`src/rtl/operand_fetch_stage.sv`:
```
// Decode/operand-fetch stage: drives register-file reads, forwards from EX/WB,
// stalls on load-use hazards and holds the ID/EX register. Define OF_STALL_CNT_EN for stall_cnt.
module operand_fetch_stage #(
  parameter int DW  = 8,
  parameter int AW  = 4,
  parameter int OPW = 4
) (
  input  logic           clk,
  input  logic           rst,
  input  logic           flush,
  input  logic           in_valid,
  output logic           in_ready,
  input  logic [OPW-1:0] in_op,
  input  logic [AW-1:0]  in_rs_a,
  input  logic [AW-1:0]  in_rs_b,
  input  logic [AW-1:0]  in_rd,
  input  logic [DW-1:0]  in_imm,
  input  logic           in_wb_en,
  input  logic           in_is_load,
  output logic [AW-1:0]  rf_read_a,
  output logic [AW-1:0]  rf_read_b,
  input  logic [DW-1:0]  rf_data_a,
  input  logic [DW-1:0]  rf_data_b,
  input  logic           ex_wb_en,
  input  logic [AW-1:0]  ex_dest,
  input  logic [DW-1:0]  ex_data,
  input  logic           ex_is_load,
  input  logic           wb_wb_en,
  input  logic [AW-1:0]  wb_dest,
  input  logic [DW-1:0]  wb_data,
  output logic           out_valid,
  input  logic           out_ready,
  output logic [OPW-1:0] out_op,
  output logic [DW-1:0]  out_a,
  output logic [DW-1:0]  out_b,
  output logic [DW-1:0]  out_imm,
  output logic [AW-1:0]  out_rd,
  output logic           out_wb_en,
`ifdef OF_STALL_CNT_EN
  output logic           out_is_load,
  output logic [15:0]    stall_cnt
`else
  output logic           out_is_load
`endif
);

  typedef struct packed {
    logic [OPW-1:0] op;
    logic [DW-1:0]  a;
    logic [DW-1:0]  b;
    logic [DW-1:0]  imm;
    logic [AW-1:0]  rd;
    logic           wb_en;
    logic           is_load;
  } idex_t;

  logic          out_valid_q, out_valid_d;
  idex_t         payload_q, payload_d;

  logic          ex_fwd_ok;
  logic          hazard;
  logic          accept;
  logic [DW-1:0] opnd_a;
  logic [DW-1:0] opnd_b;

  assign rf_read_a = in_rs_a;
  assign rf_read_b = in_rs_b;

  // A load in EX has no data yet, so it can never be a forwarding source.
  assign ex_fwd_ok = ex_wb_en && !ex_is_load;

  always_comb begin
    // NOTE: every always_comb output gets a default first so no path infers a latch.
    opnd_a = rf_data_a;
    opnd_b = rf_data_b;
    if (ex_fwd_ok && (ex_dest == in_rs_a)) begin
      opnd_a = ex_data;
    end else if (wb_wb_en && (wb_dest == in_rs_a)) begin
      opnd_a = wb_data;
    end
    if (ex_fwd_ok && (ex_dest == in_rs_b)) begin
      opnd_b = ex_data;
    end else if (wb_wb_en && (wb_dest == in_rs_b)) begin
      opnd_b = wb_data;
    end
  end

  assign hazard   = in_valid && ex_wb_en && ex_is_load &&
                    ((ex_dest == in_rs_a) || (ex_dest == in_rs_b));
  assign in_ready = !rst && !flush && !hazard && (!out_valid_q || out_ready);
  assign accept   = in_valid && in_ready;

  always_comb begin
    out_valid_d = out_valid_q;
    payload_d   = payload_q;
    if (flush) begin
      out_valid_d = 1'b0;
    end else if (accept) begin
      out_valid_d = 1'b1;
      payload_d   = '{op: in_op, a: opnd_a, b: opnd_b, imm: in_imm,
                      rd: in_rd, wb_en: in_wb_en, is_load: in_is_load};
    end else if (out_ready) begin
      out_valid_d = 1'b0;
    end
  end

  always_ff @(posedge clk) begin
    // NOTE: sequential state uses non-blocking assignments so all flops update together.
    if (rst) begin
      out_valid_q <= 1'b0;
      // NOTE: payload flops are reset too, so a post-reset bubble presents all zeros downstream.
      payload_q   <= '0;
    end else begin
      out_valid_q <= out_valid_d;
      payload_q   <= payload_d;
    end
  end

  assign out_valid   = out_valid_q;
  assign out_op      = payload_q.op;
  assign out_a       = payload_q.a;
  assign out_b       = payload_q.b;
  assign out_imm     = payload_q.imm;
  assign out_rd      = payload_q.rd;
  assign out_wb_en   = payload_q.wb_en;
  assign out_is_load = payload_q.is_load;

`ifdef OF_STALL_CNT_EN
  logic [15:0] stall_cnt_q, stall_cnt_d;

  always_comb begin
    stall_cnt_d = stall_cnt_q;
    if (hazard && !flush && (stall_cnt_q != 16'hFFFF)) begin
      stall_cnt_d = stall_cnt_q + 16'd1;
    end
  end

  always_ff @(posedge clk) begin
    if (rst) begin
      stall_cnt_q <= 16'd0;
    end else begin
      stall_cnt_q <= stall_cnt_d;
    end
  end

  assign stall_cnt = stall_cnt_q;
`endif

endmodule

```
`config.mk`:
```
export PLATFORM = ihp-sg13g2
export DESIGN_NAME = operand_fetch_stage
export DESIGN_NICKNAME = d
export VERILOG_FILES = /design/src/rtl/operand_fetch_stage.sv
export SDC_FILE = /design/constraint.sdc
export NUM_CORES = 1
export LEC_CHECK = 0
export BUFFER_PORTS_ARGS = -buffer_cell sg13g2_buf_2
export CORE_UTILIZATION = 48
export CTS_CLUSTER_DIAMETER = 100
export DETAILED_ROUTE_END_ITERATION = 12
export PLACE_DENSITY = 0.84
export SYNTH_ARGS = -nofsm -noshare
export SYNTH_HDL_FRONTEND = slang
export SYNTH_SLANG_ARGS = --single-unit
```
`constraint.sdc`:
```
create_clock -name clk -period 1.55 [get_ports clk]
set_input_delay 0.0775 -clock clk [delete_from_list [all_inputs] [get_ports clk]]
set_output_delay 0.0775 -clock clk [all_outputs]
set_load 0.02 [all_outputs]
```
==> results.md <==
* Endpoints failing hold at 0
* Inserted Diodes at 0
* Die width at 126 µm
* Core footprint at 0.00785 mm²
* CP max-delay cell: dlygate4sd3_1
* Total grt overflow at 0
* H-Tree Depth at 3
* Hold buffer count at CTS at 1
* Global-route wire length before repair at 16.1 mm
* Synth cell count leaders: 35 x dfrbpq_1, 35 x nor2b_1, 32 x o21ai_1
* Clk slew on worst S/H paths at 40 ps
* Reg-to-Reg Start: out_valid
* Synth warnings at 1
* Max-fanout violation count at 0
* Synth Register Bits at 35
* Die footprint at 0.0158 mm²
* Post-synth top flop: dfrbpq_1
* CTS tree: built
* Leak Pwr at 0.184 µW
* RSZ-0062 raised after global routing: no
* Xor-xnor portion of the synthesized cell area at 5.88%
* NetSw at 408 µW
* RR Endpoint: out_rd[2]
* Mux cell area share after synthesis at 8.26%
* Area share of the largest cell type after synthesis at 43.4%
* Sw Share at 19.6%
* Cts repair resizes at 0
* Sequential share of the synthesized area at 43.4%
* GRT Total Usage at 9.36%
* CP cell instances: dlygate4sd3_1 > buf_2 > nor3_1 > nand2_1 > nor2_1 > buf_2 > mux2_1
* Cts bufs inserted at 9
* Hold WC Path Type: in -> reg
* Area leader, netlist: dfrbpq_1
* Routed WL at 10.4 mm
* Sequential share of power at 62.5%
* Metal4 routed WL at 548 µm
* CP top delay family: buffers and inverters
* Flop-to-flop setup slack at 170 ps
* Clk sinks at 35
* WL Metal2 at 5.00 mm
* Top post-synthesis cells by area: dfrbpq_1 43%, mux2_1 8.3%, nor2b_1 8.0%
* Clk_skew at 2.03 ps
* Largest family of logic cells by synthesized area: simple AND/OR/NAND/NOR gates
* Final setup viols at 0
* Share of layout cells above drive strength 1 at 32.4%
* Worst path most repeated cell: buf_2
* # rows at 23
* Compound-gate portion of the synthesized area at 14.4%
* Max cap viols at 0
* # Taps at 0
* Max Freq at 698 MHz
* IO Count at 118
* Detail Route Antenna Nets at 0
* HPWL after DPL at 8.78 mm
* CP max stage delay at 370 ps
* Max layer used: Metal4
* Die height at 126 µm
* Worst-Skew Late Latency at 220 ps
* Post-route insts no fill at 410
* Worst Path Buf+Inv at 3
* Routed WL per cell at 25.3 µm
* Internal power at 1670 µW
* Pin count of the biggest net entering global routing at 9
* Comb pwr share at 16.3%
* Root Driver: buf_4
* CP Launch Point: flush
* Pins Over Slew Limit at 0
* DRC viols at 0
* Netlist cell types at 26
* Setup CP Type: in -> reg
* R2R depth at 6
* GPL Wtd Cong at 0.604
* DRC marker count from the first detailed-route iteration at 173
* Placed instance count at 395
* Crit. End Element: register
* Maximum VDD drop at 4.71 mV
* Nets at 481
* Worst slew margin relative to its limit at 86.1%
* Post-DR vias/cell at 5.55
* Initial Util at 50.4%
* Simple-gate share of the synthesized area at 22.7%
* Worst hold slack at 42.8 ps
* CP max FO at 8
* Clk pwr share at 21.2%
* Worst-margin pin slew at 349 ps
* Synthesized area per cell at 16.0 µm²
* Post-CTS setup buffers at 0
* Port bufs at 117
* Critical Path End: out_rd[2]
* Critical path arrival at 1540 ps
* Metal3 routed WL at 4.82 mm
* Tmin final at 1430 ps
* Post-Syn Instances at 247
* Total number of vias at 2,276
* Initial antenna violation count at 0
* Final Cycle Share at 92.5%
* Number of cells on the critical path at 7
* Power per Cell Area at 385 mW/mm²
* Vias in the first global route at 2,376
* Outcome: finished clean
* Worst path required time at 1650 ps
* Final setup TNS at 0 ps
* Area Overhead vs Synth at 36.4%
* Cell Area, Synth at 0.00395 mm²
* Fill count at 394
* Startpoint type of the worst setup path: primary input
* Clock buffer depth at 2
* DR pass1 iterations at 4
## worst register-to-register path: cells and delay by family, from the launching register on
| kind | cells | stage delay, ps |
|---|---|---|
| flops | 1 | 180 |
| simple gates | 4 | 660 |
| mux | 1 | 190 |
| buf+inv | 1 | 240 |
## how the worst min path moves through the flow
stage	start	endpoint	slack, ps	cells after the start
after CTS	in_wb_en	out_wb_en	30	2
after floorplan	flush	out_valid	140	1
after detailed placement	flush	out_valid	210	2
final	in_wb_en	out_wb_en	40	2
after global routing	in_imm[2]	out_imm[2]	20	2
after global placement	flush	out_valid	210	2
## cell families after synthesis
kind of cell,Yosys count
and+or+nand+nor,100
AOI/OAI and AO/OA,52
DFF,35
buffers and inverters,25
muxes,18
xor gates and xnor gates,16
other,1
## flip-flops by register name, summed over array words and instances, names as in the netlist
name         flops
out_rd           4
out_wb_en        1
out_is_load      1
out_b            8
out_op           4
out_a            8
out_valid        1
out_imm          8
## per-layer routing
metal,vias up,track usage (%)
Metal3,85,15.2
Metal4,0,0.392
Metal1,1172,-
Metal2,1019,22.8
Metal5,-,0
## area by class of cell
| type | count | area, µm² | area share, % |
|---|---|---|---|
| Inverter | 1 | 5.44 | 0.101 |
| Multi-Input combinational cell | 186 | 2020 | 37.6 |
| Clock inverter | 5 | 27.2 | 0.505 |
| Tie cell | 35 | 254 | 4.71 |
| Clock buffer | 9 | 131 | 2.42 |
| Sequential cell | 35 | 1710 | 31.8 |
| Timing Repair Buffer | 139 | 1230 | 22.9 |
## placed cells by master, fill, tap and decap left out
cell type / netlist / layout
nor3_1: 2 / 2
nand4_1: 2 / 2
dfrbpq_1: 35 / 35
buf_4: 1 / 9
a221oi_1: 16 / 16
and2_1: 9 / 9
nor2b_1: 35 / 35
inv_1: 1 / 6
tiehi: 1 / 35
a21oi_2: 1 / 1
a21o_1: 1 / 1
nand2b_1: 1 / 1
a21oi_1: 2 / 2
nand3_1: 16 / 16
nor2_1: 11 / 11
nand2_2: 2 / 2
o21ai_1: 32 / 32
and4_1: 2 / 2
buf_2: 1 / 119
dlygate4sd3_1: 0 / 1
nor4_2: 2 / 2
nand2_1: 18 / 18
mux2_1: 18 / 18
xnor2_1: 8 / 8
buf_1: 21 / 19
xor2_1: 8 / 8
## power groups by stage
stage               clock [µW]  sequential [µW]  combinational, µW
floorplan                    0             1340                160
finish                     439             1300                339
detailed placement           0             1310                334
CTS                        453             1300                337
global placement             0             1310                325
global route               499             1300                368
## through the flow
step                      setup WS, ps  total power [µW]  area (µm²)  util, %
after floorplan                    344              1500        4200        -
after global placement             208              1640        5220     66.5
after detailed placement           173              1650        5220     66.5
after CTS                          120              2090        5390     68.7
after global routing              23.5              2170        5390     68.7
final                              117              2080        5390     68.7
No activity file was read; power rests on OpenSTA's default activity.
